This design was run with a modified .lib file in place of the original IHP SG13G2 PDK's. Gate delays, capacitances and power were changed (see the excerpt below), so these are not the results of the original IHP SG13G2. The PDK's .lef, .gds and wire RC files are unchanged.

<file path="src/rtl/t_latch_pkg.sv">
// Shared constants and the {e,t} operation encoding for the t_latch toggle bank.
package t_latch_pkg;

   localparam int unsigned DEFAULT_WIDTH     = 1;
   localparam logic        DEFAULT_RESET_BIT = 1'b0;

   // Operation selected by the {e,t} pair of a single bit.
   typedef enum logic [1:0] {
      HOLD_DIS   = 2'b00,
      HOLD_DIS_T = 2'b01,
      HOLD       = 2'b10,
      TOGGLE     = 2'b11
   } op_e;

   function automatic op_e decode_op(input logic e, input logic t);
      return op_e'({e, t});
   endfunction

endpackage

</file>
<file path="src/rtl/t_latch_if.sv">
// Bundle of per-bit request inputs and registered state outputs of a toggle bank.
interface t_latch_if
   import t_latch_pkg::*;
#(
   parameter int unsigned WIDTH = DEFAULT_WIDTH
);

   logic [WIDTH-1:0] e;
   logic [WIDTH-1:0] t;
   logic [WIDTH-1:0] q;
   logic [WIDTH-1:0] q_bar;
   logic [WIDTH-1:0] toggled;

   modport master (output e, output t, input q, input q_bar, input toggled);
   modport slave  (input e, input t, output q, output q_bar, output toggled);

endinterface

</file>
<file path="src/rtl/t_latch_bit.sv">
// Single toggle cell: q and q_bar held in separate registers that move in lockstep.
module t_latch_bit
   import t_latch_pkg::*;
#(
   parameter logic RESET_VAL = DEFAULT_RESET_BIT
) (
   input  logic clk,
   input  logic rst,
   input  logic e,
   input  logic t,
   output logic q,
   output logic q_bar,
   output logic toggled
);

   logic q_q, q_d;
   logic q_bar_q, q_bar_d;
   logic toggled_q, toggled_d;
   op_e  op;

   always_comb begin
      op        = decode_op(e, t);
      q_d       = q_q;
      q_bar_d   = q_bar_q;
      toggled_d = 1'b0;
      case (op)
         TOGGLE: begin
            q_d       = ~q_q;
            q_bar_d   = ~q_bar_q;
            toggled_d = 1'b1;
         end
         default: ;
      endcase
   end

   always_ff @(posedge clk) begin
      if (rst) begin
         q_q       <= RESET_VAL;
         q_bar_q   <= ~RESET_VAL;
         toggled_q <= 1'b0;
      end else begin
         q_q       <= q_d;
         q_bar_q   <= q_bar_d;
         toggled_q <= toggled_d;
      end
   end

   assign q       = q_q;
   assign q_bar   = q_bar_q;
   assign toggled = toggled_q;

endmodule

</file>
<file path="src/rtl/t_latch.sv">
// Bank of WIDTH independent clocked toggle bits with registered complement and toggle flag.
module t_latch
   import t_latch_pkg::*;
#(
   parameter int unsigned         WIDTH     = DEFAULT_WIDTH,
   parameter logic [WIDTH-1:0]    RESET_VAL = {WIDTH{DEFAULT_RESET_BIT}}
) (
   input  logic     clk,
   input  logic     rst,
   t_latch_if.slave bus
);

   logic [WIDTH-1:0] q_w;
   logic [WIDTH-1:0] q_bar_w;
   logic [WIDTH-1:0] toggled_w;

   for (genvar i = 0; i < WIDTH; i++) begin : g_bit
      t_latch_bit #(
         .RESET_VAL (RESET_VAL[i])
      ) u_bit (
         .clk     (clk),
         .rst     (rst),
         .e       (bus.e[i]),
         .t       (bus.t[i]),
         .q       (q_w[i]),
         .q_bar   (q_bar_w[i]),
         .toggled (toggled_w[i])
      );
   end

   assign bus.q       = q_w;
   assign bus.q_bar   = q_bar_w;
   assign bus.toggled = toggled_w;

endmodule

</file>
<file path="src/flat_wrapper.sv">
// flat-port wrapper written by rule: the top's interface ports become plain ports
module t_latch_flat import t_latch_pkg::*;
#(
   parameter int unsigned         WIDTH     = DEFAULT_WIDTH,
   parameter logic [WIDTH-1:0]    RESET_VAL = {WIDTH{DEFAULT_RESET_BIT}}
)
  (clk, rst, bus_e, bus_t, bus_q, bus_q_bar, bus_toggled);
  t_latch_if #(.WIDTH(WIDTH)) bus_i ();
  input  logic clk;
  input  logic rst;
  input wire logic [$bits(bus_i.e)-1:0] bus_e;
  input wire logic [$bits(bus_i.t)-1:0] bus_t;
  output wire logic [$bits(bus_i.q)-1:0] bus_q;
  output wire logic [$bits(bus_i.q_bar)-1:0] bus_q_bar;
  output wire logic [$bits(bus_i.toggled)-1:0] bus_toggled;
  assign bus_i.e = bus_e;
  assign bus_i.t = bus_t;
  assign bus_q = bus_i.q;
  assign bus_q_bar = bus_i.q_bar;
  assign bus_toggled = bus_i.toggled;
  t_latch #(.WIDTH(WIDTH), .RESET_VAL(RESET_VAL)) u_core (.clk(clk), .rst(rst), .bus(bus_i));
endmodule
</file>
<file path="config.mk">
export PLATFORM = ihp-sg13g2
export DESIGN_NAME = t_latch_flat
export DESIGN_NICKNAME = d
export VERILOG_FILES = /design/src/rtl/t_latch_pkg.sv /design/src/rtl/t_latch_if.sv /design/src/rtl/t_latch_bit.sv /design/src/rtl/t_latch.sv /design/src/flat_wrapper.sv
export SDC_FILE = /design/constraint.sdc
export NUM_CORES = 1
export LEC_CHECK = 0
export BUFFER_PORTS_ARGS = -buffer_cell sg13g2_buf_2
export CORE_AREA = 25 25 88 91
export CTS_BUF_LIST = sg13g2_buf_8
export CTS_CLUSTER_DIAMETER = 200
export CTS_CLUSTER_SIZE = 7
export DETAILED_ROUTE_END_ITERATION = 8
export DIE_AREA = 0 0 113 116
export GPL_ROUTABILITY_DRIVEN = 0
export LIB_FILES = /design/modified/sg13g2_stdcell_typ_1p20V_25C.lib
export PLACE_DENSITY = 0.3
export SLEW_MARGIN = 20
export SYNTH_ARGS = -nofsm -noshare
export SYNTH_HDL_FRONTEND = slang
export SYNTH_SLANG_ARGS = --single-unit
</file>
<file path="constraint.sdc">
create_clock -name clk -period 0.85 [get_ports clk]
set_input_delay 0.085 -clock clk [delete_from_list [all_inputs] [get_ports clk]]
set_output_delay 0.085 -clock clk [all_outputs]
set_load 0.05 [all_outputs]
</file>
<file path="ihp-sg13g2_excerpts/config.mk">
# Some lines of ihp-sg13g2/config.mk
# A value set with ?= is a default, which the design's own settings replace.
export DONT_USE_CELLS += \
sg13g2_lgcp_1 \
sg13g2_sighold \
sg13g2_slgcp_1 \
sg13g2_dfrbp_2
export IO_PLACER_V ?= Metal2
export IO_PLACER_H ?= Metal3
export CORE_MARGIN ?= 17.5
export PLACE_DENSITY ?= 0.65
export MIN_ROUTING_LAYER    ?= Metal2
export MAX_ROUTING_LAYER    ?= Metal5
</file>
<file path="ihp-sg13g2_excerpts/tech.lef">
# Some lines of ihp-sg13g2/lef/sg13g2_tech.lef
LAYER Metal1
  TYPE ROUTING ;
  DIRECTION HORIZONTAL ;
  PITCH 0.42 ;
  WIDTH 0.16 ;
END Metal1
LAYER Metal2
  TYPE ROUTING ;
  DIRECTION VERTICAL ;
  PITCH 0.48 ;
  WIDTH 0.20 ;
END Metal2
LAYER Metal3
  TYPE ROUTING ;
  DIRECTION HORIZONTAL ;
  PITCH 0.42 ;
  WIDTH 0.20 ;
END Metal3
LAYER Metal4
  TYPE ROUTING ;
  DIRECTION VERTICAL ;
  PITCH 0.48 ;
  WIDTH 0.20 ;
END Metal4
LAYER Metal5
  TYPE ROUTING ;
  DIRECTION HORIZONTAL ;
  PITCH 0.42 ;
  WIDTH 0.20 ;
END Metal5
# Some lines of ihp-sg13g2/lef/sg13g2_stdcell.lef
SITE CoreSite
  CLASS CORE ;
  SIZE 0.48 BY 3.78 ;
END CoreSite
</file>
<file path="ihp-sg13g2_excerpts/setRC.tcl">
# Some lines of ihp-sg13g2/setRC.tcl
# Resistance in kohm and capacitance in pF, per um of wire. Final timing uses extracted values instead.
set_layer_rc -layer Metal2 -resistance 2.53519E-03 -capacitance 1.69121E-04
set_layer_rc -layer Metal3 -resistance 1.54329E-03 -capacitance 1.82832E-04
set_layer_rc -layer Metal4 -resistance 6.31424E-04 -capacitance 1.66454E-04
set_layer_rc -layer Metal5 -resistance 6.84051E-04 -capacitance 8.57431E-05
set_wire_rc -signal -resistance 2.07259E-03 -capacitance 1.73072E-04
set_wire_rc -clock -resistance 2.48603E-03 -capacitance 1.44812E-04
</file>
<file path="ihp-sg13g2_excerpts/modified/cells.lib">
/* Modified .lib (not the original IHP SG13G2 values) */
/* An excerpt, not the whole library; the values are the modified ones that the flow read. It holds,
   for a selection of cell families, the type with the most total area after synthesis (run 1). It
   also covers part of the worst setup path after layout (run 1). Some of that path's arcs have
   their delay table, with only the index points near the path's slews and loads. Of an arc's
   conditions, only those that set its delay on the path are kept. Further tables are examples, with
   their first few index points only. Other cells, attributes and tables are omitted. */
/* /design/modified/sg13g2_stdcell_typ_1p20V_25C.lib (modified) */
library (sg13g2_stdcell_typ_1p20V_25C) {
  delay_model : table_lookup;
  capacitive_load_unit (1,pf);
  leakage_power_unit : "1pW";
  time_unit : "1ns";
  voltage_unit : "1V";
  nom_voltage : 1.2;
  power_lut_template (POWER_7x7ds1) {
    variable_1 : input_transition_time;
    variable_2 : total_output_net_capacitance;
  }
  lu_table_template (TIMING_DELAY_7x7ds1) {
    variable_1 : input_net_transition;
    variable_2 : total_output_net_capacitance;
  }
  power_lut_template (passive_POWER_7x1ds1) {
    variable_1 : input_transition_time;
  }
  cell (sg13g2_a21o_1) {
    area : 12.7008;
    cell_leakage_power : 185.206;
    pin (X) {
      direction : "output";
      function : "((A1*A2)+B1)";
      max_capacitance : 0.3;
      timing () {
        related_pin : "A2";
        timing_sense : positive_unate;
        timing_type : combinational;
        when : "!B1";
        cell_fall (TIMING_DELAY_7x7ds1) {
          index_1 ("0.0186, 0.0966, 0.174");
          index_2 ("0.001, 0.0234");
          values ( \
            "0.0774258, 0.127075", \
            "0.101489, 0.151645", \
            "0.118236, 0.169452" \
          );
        }
      }
      internal_power () {
        related_pin : "B1";
        rise_power (POWER_7x7ds1) {
          index_1 ("0.0186, 0.0966, 0.174");
          index_2 ("0.001, 0.0234, 0.039");
          values ( \
            "0.00429884, 0.00458507, 0.00458606", \
            "0.00405395, 0.00429687, 0.0043891", \
            "0.00405882, 0.0042206, 0.00423128" \
          );
        }
      }
    }
    pin (A1) {
      direction : "input";
      capacitance : 0.00315239;
    }
    pin (A2) {
      direction : "input";
      capacitance : 0.00325651;
    }
    pin (B1) {
      direction : "input";
      capacitance : 0.00305269;
    }
  }
  cell (sg13g2_and2_2) {
    area : 10.8864;
    cell_leakage_power : 151.43;
    pin (X) {
      direction : "output";
      function : "(A*B)";
      max_capacitance : 0.6;
      timing () {
        related_pin : "A";
        timing_sense : positive_unate;
        timing_type : combinational;
        cell_rise (TIMING_DELAY_7x7ds1) {
          index_1 ("0.0186, 0.0966, 0.174");
          index_2 ("0.001, 0.0468");
          values ( \
            "0.0648438, 0.126327", \
            "0.0935692, 0.155717", \
            "0.114129, 0.177781" \
          );
        }
      }
    }
    pin (A) {
      direction : "input";
      capacitance : 0.00309714;
    }
    pin (B) {
      direction : "input";
      capacitance : 0.00311493;
    }
  }
  cell (sg13g2_dfrbpq_1) {
    area : 48.9888;
    cell_leakage_power : 326.73;
    pin (Q) {
      direction : "output";
      function : "IQ";
      max_capacitance : 0.3;
      timing () {
        related_pin : "CLK";
        timing_sense : non_unate;
        timing_type : rising_edge;
        cell_rise (TIMING_DELAY_7x7ds1) {
          index_1 ("0.0186, 0.0966, 0.174");
          index_2 ("0.001, 0.0234");
          values ( \
            "0.15006, 0.212694", \
            "0.186128, 0.249314", \
            "0.21077, 0.27384" \
          );
        }
      }
    }
    pin (CLK) {
      direction : "input";
      capacitance : 0.00310204;
      internal_power () {
        rise_power (passive_POWER_7x1ds1) {
          index_1 ("0.0186, 0.0966, 0.174");
          values ( \
            "0.00806416, 0.00778216, 0.00780144" \
          );
        }
      }
    }
    pin (D) {
      direction : "input";
      capacitance : 0.00158997;
    }
    pin (RESET_B) {
      direction : "input";
      capacitance : 0.00569706;
    }
    ff (IQ,IQN) {
      clear : "RESET_B'";
      clocked_on : "CLK";
      next_state : "D";
    }
  }
  cell (sg13g2_mux2_1) {
    area : 18.144;
    cell_leakage_power : 273.436;
    pin (X) {
      direction : "output";
      function : "(!S*A0)+(S*A1)";
      max_capacitance : 0.3;
      timing () {
        related_pin : "A0";
        timing_sense : positive_unate;
        timing_type : combinational;
        cell_rise (TIMING_DELAY_7x7ds1) {
          index_1 ("0.0186, 0.0966");
          index_2 ("0.001, 0.0234, 0.039");
          values ( \
            "0.0637652, 0.120764, 0.156591", \
            "0.0924288, 0.149696, 0.185601" \
          );
        }
      }
      internal_power () {
        related_pin : "S";
        rise_power (POWER_7x7ds1) {
          index_1 ("0.0186, 0.0966, 0.174");
          index_2 ("0.001, 0.0234, 0.039");
          values ( \
            "0.00608144, 0.00633644, 0.00635486", \
            "0.00602024, 0.00626231, 0.00630144", \
            "0.00599933, 0.00619397, 0.00623524" \
          );
        }
      }
    }
    pin (A0) {
      direction : "input";
      capacitance : 0.00330885;
    }
    pin (A1) {
      direction : "input";
      capacitance : 0.00343269;
    }
    pin (S) {
      direction : "input";
      capacitance : 0.00600987;
    }
  }
  cell (sg13g2_nand3_1) {
    area : 9.072;
    cell_leakage_power : 65.3886;
    pin (Y) {
      direction : "output";
      function : "!(A*B*C)";
      max_capacitance : 0.3;
      timing () {
        related_pin : "A";
        timing_sense : negative_unate;
        timing_type : combinational;
        cell_fall (TIMING_DELAY_7x7ds1) {
          index_1 ("0.0186, 0.0966");
          index_2 ("0.001, 0.0234, 0.039");
          values ( \
            "0.0439296, 0.180243, 0.273306", \
            "0.0694206, 0.217081, 0.310674" \
          );
        }
      }
    }
    pin (A) {
      direction : "input";
      capacitance : 0.00408927;
    }
    pin (B) {
      direction : "input";
      capacitance : 0.00427348;
    }
    pin (C) {
      direction : "input";
      capacitance : 0.00423042;
    }
  }
  cell (sg13g2_nor2b_1) {
    area : 9.072;
    cell_leakage_power : 164.125;
    pin (Y) {
      direction : "output";
      function : "!(A+!B_N)";
      max_capacitance : 0.3;
      timing () {
        related_pin : "A";
        timing_sense : negative_unate;
        timing_type : combinational;
        cell_rise (TIMING_DELAY_7x7ds1) {
          index_1 ("0.0186, 0.0966");
          index_2 ("0.001, 0.0234, 0.039");
          values ( \
            "0.024019, 0.1143, 0.175614", \
            "0.0396128, 0.138285, 0.199677" \
          );
        }
      }
    }
    pin (A) {
      direction : "input";
      capacitance : 0.00444369;
    }
    pin (B_N) {
      direction : "input";
      capacitance : 0.00344421;
    }
  }
  cell (sg13g2_tiehi) {
    area : 7.2576;
    cell_leakage_power : 71.4213;
    pin (L_HI) {
      direction : "output";
      function : "1";
    }
  }
}
</file>
The following results are with the modified .lib, not the original.
# Yosys cells after proc, flatten, opt, wreduce, memory -nomap -nowiden
# Index checks and enable logic that the tools add are counted.
# op_classes
n_mux	1
n_bitwise	2
n_eq_ne	1
# op_table
operator	n
equality test 2 bit (second input constant)	1
inverter 1 bit	2
two-way mux 1 bit	1
# word_totals
output_inout_bits	3
ff_bits	3

# Depth between registers and ports, before layout
# Gate-level depths: netlist (run 1).
# logic_depth
depth_word	2
mapped_depth	2
mapped_depth_nobuf	2

# Least setup slack after synthesis (run 1)
# Ideal clock, no wire load.
# synth_timing
path_type	flip-flop to flip-flop
startpoint	reg u_core.g_bit[0].u_bit.q_bar_q
endpoint	reg u_core.g_bit[0].u_bit.q_bar_q
required_time_ps	737
stages_incl_launch_ff	3
arrival_ps	505
period_less_slack_ps	618
path_slack_ps	232
setup_time_ps	113
cell_sequence	dfrbpq_1 -> nand3_1 -> a21o_1
# synth_via
elab_chain_len	1
# synth_rtl
element	line	source
from (decl)	t_latch_bit.sv:17	logic q_bar_q, q_bar_d;
from (signal assigned)	t_latch_bit.sv:39	q_bar_q <= ~RESET_VAL;
from (signal assigned)	t_latch_bit.sv:43	q_bar_q <= q_bar_d;
inverter 1 bit	t_latch_bit.sv:29	q_bar_d = ~q_bar_q;
# Every way passes these cells.
# A chain may end at the register's enable or synchronous reset.

# Worst setup path in the final report (run 1)
# Ends and elaborated chain as after synthesis.

# Cells and area after synthesis (run 1), for the excerpt's cell types
# synth_cell_usage
cell_type	n	area_um2
dfrbpq_1	3	147.0
a21o_1	2	25.4
mux2_1	1	18.1
nor2b_1	2	18.1
and2_2	1	10.9
nand3_1	1	9.1
tiehi	1	7.3
types not in the excerpt (1)	1	7.3
total	12	243.1

# Slew, load and delay along the final worst setup path (run 1)
# Extracted parasitics: loads include the wires, and delays are computed at the effective capacitance, not at the whole load.
# layout_path_start
path_type	flip-flop to flip-flop
launch_clock_arrival_ns	0.0730
# layout_path_arcs
cell_type	pins	edges	input_wire_delay_ns	input_slew_ns	fanout	load_cap_pF	arc_delay_ns	t_out_ns
dfrbpq_1	CLK to Q	rise to rise	0.0000	0.0115	3	0.0137	0.1821	0.2551
nand3_1	A to Y	rise to fall	0.0001	0.0616	1	0.0040	0.0768	0.3321
a21o_1	A2 to X	fall to fall	0.0000	0.0628	1	0.0030	0.0955	0.4276
# layout_path_end
arrival_ns	0.4276
required_time_ns	0.8124
path_slack_ns	0.3848

The following results are with the modified .lib, not the original.
==> run_results.csv, run 1 <==
group,metric,value,unit
critical_path,reg2reg_slack,380,ps
pwr,ir_drop,816,uV
final_layout,fin_area,388,sq um
detailed_routing,metal4_length,0,um
critical_path,rr_endpoint,"u_core.g_bit[0].u_bit.q_bar",
detailed_routing,route.vias.total,113,
detailed_routing,routedWlPerCell,22.0,um
clock_tree,cts-root-buf,"buf_8",
yosys,netlist_area,243,sq um
clock_tree,cts_setup_buffers,0,
yosys,synth_cell_types,8,
timing,slew_headroom,0.970,
floorplanning,initial_core_util,0.0606,
detailed_routing,drtAntennaViolNets,0,
clock_tree,cts_resized,0,
placed_design,pre_cts_ws,384,ps
run_status,status,"completed",
timing,fmax,2150,MHz
floorplanning,die_w,113,um
timing,rsz0062_at_grt,"no",
floorplanning,dieArea,13100,sq um
global_route,grt_first_pass_wirelength,763,um
floorplanning,rows,17,
yosys,yosysWarnings,1,
critical_path,cpPeakStageDelay,180,ps
pwr,cellPowerDensity,1030,nW/um^2
critical_path,worst_setup_path_start_kind,"flop",
detailed_routing,drt-metal2-wl,129,um
clock_tree,cts_hold_buffers,0,
detailed_routing,via_per_inst,4.71,
yosys,synth_area_leaders,"dfrbpq_1, a21o_1, mux2_1, nor2b_1, and2_2",
final_layout,insertedDiodeCount,0,
global_route,antenna_found_initial,0,
global_route,grtUsageTotal,0.00673,
timing,tightest_slew,75.5,ps
detailed_routing,metal3_length,399,um
final_layout,area_delta_synth_final,59.7,%
final_layout,final_cell_count_no_fill,24,
clock_tree,insertion_delay,70,ps
pwr,p_leak,277,nW
yosys,ys_seq_area_frac,0.604,
critical_path,crit_fanout,3,
critical_path,worstSetupEndpoint,"u_core.g_bit[0].u_bit.q_bar",
yosys,yosys.area.top_type_share,0.604,
clock_tree,cts_buffers,3,
timing,setup_tns,0,ps
timing,post-route-period-util,0.547,
yosys,synth_cells,12,
global_route,first_global_vias,122,
worst_hold_path,min_delay_path_depth,2,
job,maxCapViolCount,0,
critical_path,required,810,ps
final_layout,final_util,0.0968,
timing,min_period,465,ps
critical_path,cp_slowest_cell,"dfrbpq_1",
clock_tree,path_clk_slew,10,ps
critical_path,crit_start,"u_core.g_bit[0].u_bit.q_bar",
final_layout,drive_gt1_frac,0.417,
timing,fin_ws,385,ps
detailed_routing,dr.pass1.iters,2,
critical_path,path_cells,"nand3_1 -> a21o_1",
final_layout,fin_nets,29,
clock_tree,clock_path_buffers,2,
placed_design,dp_cells,20,
floorplanning,die_y,116,um
detailed_routing,finalWirelength,528,um
worst_hold_path,hold_class,"in2reg",
placed_design,dpl_cell_area,312,sq um
detailed_routing,drcViolationCount,0,
clock_tree,htreeDepth,1,
timing,hold_viol,0,
critical_path,r2r-start,"u_core.g_bit[0].u_bit.q_bar",
floorplanning,num_io_pins,7,
yosys,synth_top_area_cell,"dfrbpq_1",
final_layout,final_common_cell,"buf_2",
timing,drv_fanout,0,
critical_path,ff2ff_path_depth,2,
yosys,synth_area_per_cell,20.3,sq um
final_layout,final_cell_mix,"buf_2, buf_8, dfrbpq_1, tiehi",
clock_tree,numClockSinks,3,
floorplanning,core_region_area,4010,sq um
critical_path,path_class,"reg2reg",
critical_path,worstPathArrival,430,ps
timing,slew_violations,0,
floorplanning,taps,0,
timing,fin_skew,0,ps
critical_path,endpoint_kind,"flop",
detailed_routing,drtIter0Drc,3,
clock_tree,cts_tree,"built",
global_route,grt.overflow.total,0,
yosys,yosys_register_bits,3,
global_route,grt_start_max_net_pins,5,
timing,finalSetupViolations,0,
placed_design,portBuffers,6,
worst min-delay path by stage:
stage | start | endpoint | slack, ps
2_1_floorplan | rst | u_core.g_bit[0].u_bit.toggled | 130
3_3_place_gp | rst | u_core.g_bit[0].u_bit.toggled | 190
3_5_place_dp | rst | u_core.g_bit[0].u_bit.toggled | 190
4_1_cts | rst | u_core.g_bit[0].u_bit.toggled | 110
5_1_grt | rst | u_core.g_bit[0].u_bit.toggled | 120
6_report | rst | u_core.g_bit[0].u_bit.toggled | 120
cell type report:
class	count	area, sq um
clock inverters	1	5.44
flip-flops and latches	3	147
multi-input cells	8	88.9
repair buffers	6	54.4
fillers	309	3620
clock buffers	3	70.8
tie cells	3	21.8
worst max-delay path: cells and delay by family (launching register included):
kind	cells	cell delay (ps)
flops	1	180
compound gates	1	100
simple gates	1	80
cell usage after synthesis:
cell and instances:
a21o_1 2, and2_2 1, dfrbpq_1 3, mux2_1 1, nand3_1 1, nor2_1 1
nor2b_1 2, tiehi 1
where the power goes:
part	internal [W]	switching, W
clock	0.000145	0.0000695
sequential	0.000144	0.00000360
combinational	0.0000102	0.0000255
sequential cells by signal, indices dropped and copies added, names as in the netlist:
| register | cells |
|---|---|
| u_core.g_bit.u_bit.q | 1 |
| u_core.g_bit.u_bit.q_bar | 1 |
| u_core.g_bit.u_bit.toggled | 1 |
metal layers:
layer   up-vias  GRT usage  share of wire
Metal3        0     0.0193           0.76
Metal5        -          0              0
Metal4        0          0              0
Metal2       50    0.00598           0.24
Metal1       63          -              -
cell families after synthesis:
| kind of cell | count (synthesis) | share of synthesized area |
|---|---|---|
| and+or+nand+nor | 5 | 0.187 |
| DFF | 3 | 0.604 |
| AOI/OAI and AO/OA | 2 | 0.104 |
| muxes | 1 | 0.0746 |
| other | 1 | 0.0299 |
through the flow:
| stage | total power (W) | hold WS (ps) |
|---|---|---|
| 4_1_cts | 0.000406 | 115 |
| 3_3_place_gp | 0.000184 | 194 |
| 2_1_floorplan | 0.000171 | 130 |
| 6_report | 0.000399 | 115 |
| 3_5_place_dp | 0.000185 | 192 |
| 5_1_grt | 0.000420 | 125 |
(Power assumes the default switching activity.)
==> inputs of run 2 (changes only) <==
- ABC_AREA: not set -> 1
- clock period: 0.85 -> 0.8 ns (I/O delays scaled with it)
The following results are with the modified .lib, not the original.
==> run 2 against run 1 <==
Worst hold slack lost 4.1 ps. Clock power grew 7%. Non-clock buffer count is the same. Routed wire length grew 9.7%. Cell count grew 17%. Via count grew 6.2%. Critical endpoint is now bus_q_bar. Largest cell class unchanged.
==> run_results.csv, run 2 <==
group,metric,value,unit
pwr,ir_drop,2620,uV
timing,slew_headroom,0.969,
yosys,netlist_area,261,sq um
final_layout,fin_area,406,sq um
timing,fmax,2190,MHz
floorplanning,rows,17,
timing,rsz0062_at_grt,"no",
timing,hold_viol,0,
critical_path,cpPeakStageDelay,190,ps
final_layout,fin_nets,33,
clock_tree,htreeDepth,1,
timing,fin_skew,0,ps
timing,drv_fanout,0,
global_route,grt_start_max_net_pins,5,
global_route,grtUsageTotal,0.00728,
critical_path,worst_setup_path_start_kind,"flop",
global_route,grt.overflow.total,0,
final_layout,insertedDiodeCount,0,
clock_tree,path_clk_slew,10,ps
timing,finalSetupViolations,0,
global_route,first_global_vias,122,
clock_tree,cts_setup_buffers,0,
detailed_routing,metal4_length,0,um
detailed_routing,finalWirelength,579,um
floorplanning,die_y,116,um
yosys,synth_cell_types,10,
critical_path,ff2ff_path_depth,4,
detailed_routing,metal3_length,280,um
placed_design,dpl_cell_area,330,sq um
critical_path,endpoint_kind,"output pin",
worst_hold_path,min_from,"rst",
pwr,cellPowerDensity,1050,nW/um^2
floorplanning,num_io_pins,7,
yosys,synth_top_area_cell,"dfrbpq_1",
pwr,p_leak,276,nW
critical_path,worstPathBufferInverterCount,1,
floorplanning,dieArea,13100,sq um
timing,slew_violations,0,
critical_path,cp_slowest_cell,"dfrbpq_1",
final_layout,final_cell_mix,"buf_2, inv_1, buf_8, dfrbpq_1, tiehi",
final_layout,final_util,0.101,
job,maxCapViolCount,0,
detailed_routing,dr.pass1.iters,2,
worst_hold_path,min_delay_path_depth,2,
critical_path,r2r-start,"u_core.g_bit[0].u_bit.q_bar",
critical_path,worstPathArrival,380,ps
floorplanning,taps,0,
detailed_routing,drt-metal2-wl,299,um
yosys,synth_area_per_cell,16.3,sq um
yosys,synth-main-ff-cell,"dfrbpq_1",
placed_design,dp_cells,24,
yosys,synth_commonest_cells,"inv_1, dfrbpq_1, nor3_1",
yosys,yosys.area.top_type_share,0.563,
critical_path,path_cells,"buf_2",
worst_hold_path,hold_path_end,"u_core.g_bit[0].u_bit.toggled",
yosys,synth_cells,16,
critical_path,path_class,"reg2out",
critical_path,critPathTopFamily,"flip-flops",
timing,min_period,456,ps
clock_tree,cts_resized,0,
clock_tree,numClockSinks,3,
detailed_routing,route.vias.total,120,
placed_design,portBuffers,6,
final_layout,area_delta_synth_final,55.6,%
final_layout,final_common_cell,"buf_2",
clock_tree,clock_path_buffers,2,
timing,setup_tns,0,ps
detailed_routing,drcViolationCount,0,
timing,post-route-period-util,0.570,
clock_tree,cts_hold_buffers,0,
detailed_routing,via_per_inst,4.29,
clock_tree,cts-root-buf,"buf_8",
run_status,status,"completed",
critical_path,required,720,ps
yosys,yosysMostFrequentCell,"inv_1",
critical_path,reg2reg_slack,360,ps
clock_tree,cts_buffers,3,
clock_tree,insertion_delay,70,ps
floorplanning,core_region_area,4010,sq um
placed_design,dp_hpwl,498,um
yosys,yosys_register_bits,3,
detailed_routing,drtAntennaViolNets,0,
detailed_routing,drtIter0Drc,7,
clock_tree,cts_tree,"built",
timing,tightest_slew,78.1,ps
yosys,ys_seq_area_frac,0.563,
floorplanning,initial_core_util,0.0652,
detailed_routing,routedWlPerCell,20.7,um
global_route,grt_first_pass_wirelength,813,um
final_layout,drive_gt1_frac,0.429,
final_layout,final_cell_count_no_fill,28,
yosys,yosysWarnings,1,
global_route,antenna_found_initial,0,
worst_hold_path,hold_class,"in2reg",
critical_path,rr_endpoint,"u_core.g_bit[0].u_bit.q_bar",
floorplanning,die_w,113,um
yosys,synth_area_leaders,"dfrbpq_1, inv_1, nor3_1, nor3_2, a21oi_2",
critical_path,crit_fanout,3,
run 2: cell count changes after synthesis, sizes merged:
cell,delta
nor2b,-1
nand3,-1
a21o,-2
and2,-1
a21oi,+2
inv,+4
nor3,+3
mux2,-1
nand2,+1
run 2: cell type report:
cell class	instances	area, sq um
tie cells	3	21.8
flip-flops and latches	3	147
clock buffers	3	70.8
clock inverters	1	5.44
multi-input cells	8	85.3
repair buffers	6	54.4
inverters	4	21.8
fillers	308	3600
run 2: worst max-delay path by stage:
stage                                        endpoint  depth (start not counted)                        start
after floorplan           u_core.g_bit[0].u_bit.q_bar                          3  u_core.g_bit[0].u_bit.q_bar
after global placement    u_core.g_bit[0].u_bit.q_bar                          4  u_core.g_bit[0].u_bit.q_bar
after detailed placement  u_core.g_bit[0].u_bit.q_bar                          4  u_core.g_bit[0].u_bit.q_bar
after CTS                                   bus_q_bar                          1  u_core.g_bit[0].u_bit.q_bar
after global routing      u_core.g_bit[0].u_bit.q_bar                          4  u_core.g_bit[0].u_bit.q_bar
final                                       bus_q_bar                          1  u_core.g_bit[0].u_bit.q_bar
run 2: logic make-up (layout without fill, tap and decap cells):
kind of cell           after synthesis  after routing  synth area share
AO/OA/AOI/OAI                        2              2            0.0903
buffers and inverters                4             14            0.0833
flip-flops                           3              3             0.563
other                                1              3            0.0278
AND/OR/NAND/NOR                      6              6             0.236
run 2: metal layers:
metal / GRT usage / part of all wire / vias to the layer above
Metal1: - / - / 71
Metal2: 0.0144 / 0.52 / 49
Metal3: 0.0146 / 0.48 / 0
Metal4: 0 / 0 / 0
Metal5: 0 / 0 / -
run 2: where the power goes:
part           internal (W)  total (W)  switching [W]
sequential         0.000153   0.000157     0.00000400
combinational    0.00000888  0.0000413      0.0000324
clock              0.000155   0.000229      0.0000744
total              0.000316   0.000427       0.000111
run 2: through the flow:
stage	hold WS, ps	total power (W)	worst slack, ps
2_1_floorplan	127	0.000183	240
3_5_place_dp	189	0.000200	355
6_report	111	0.000427	344
5_1_grt	118	0.000452	299
3_3_place_gp	187	0.000199	358
4_1_cts	111	0.000434	333
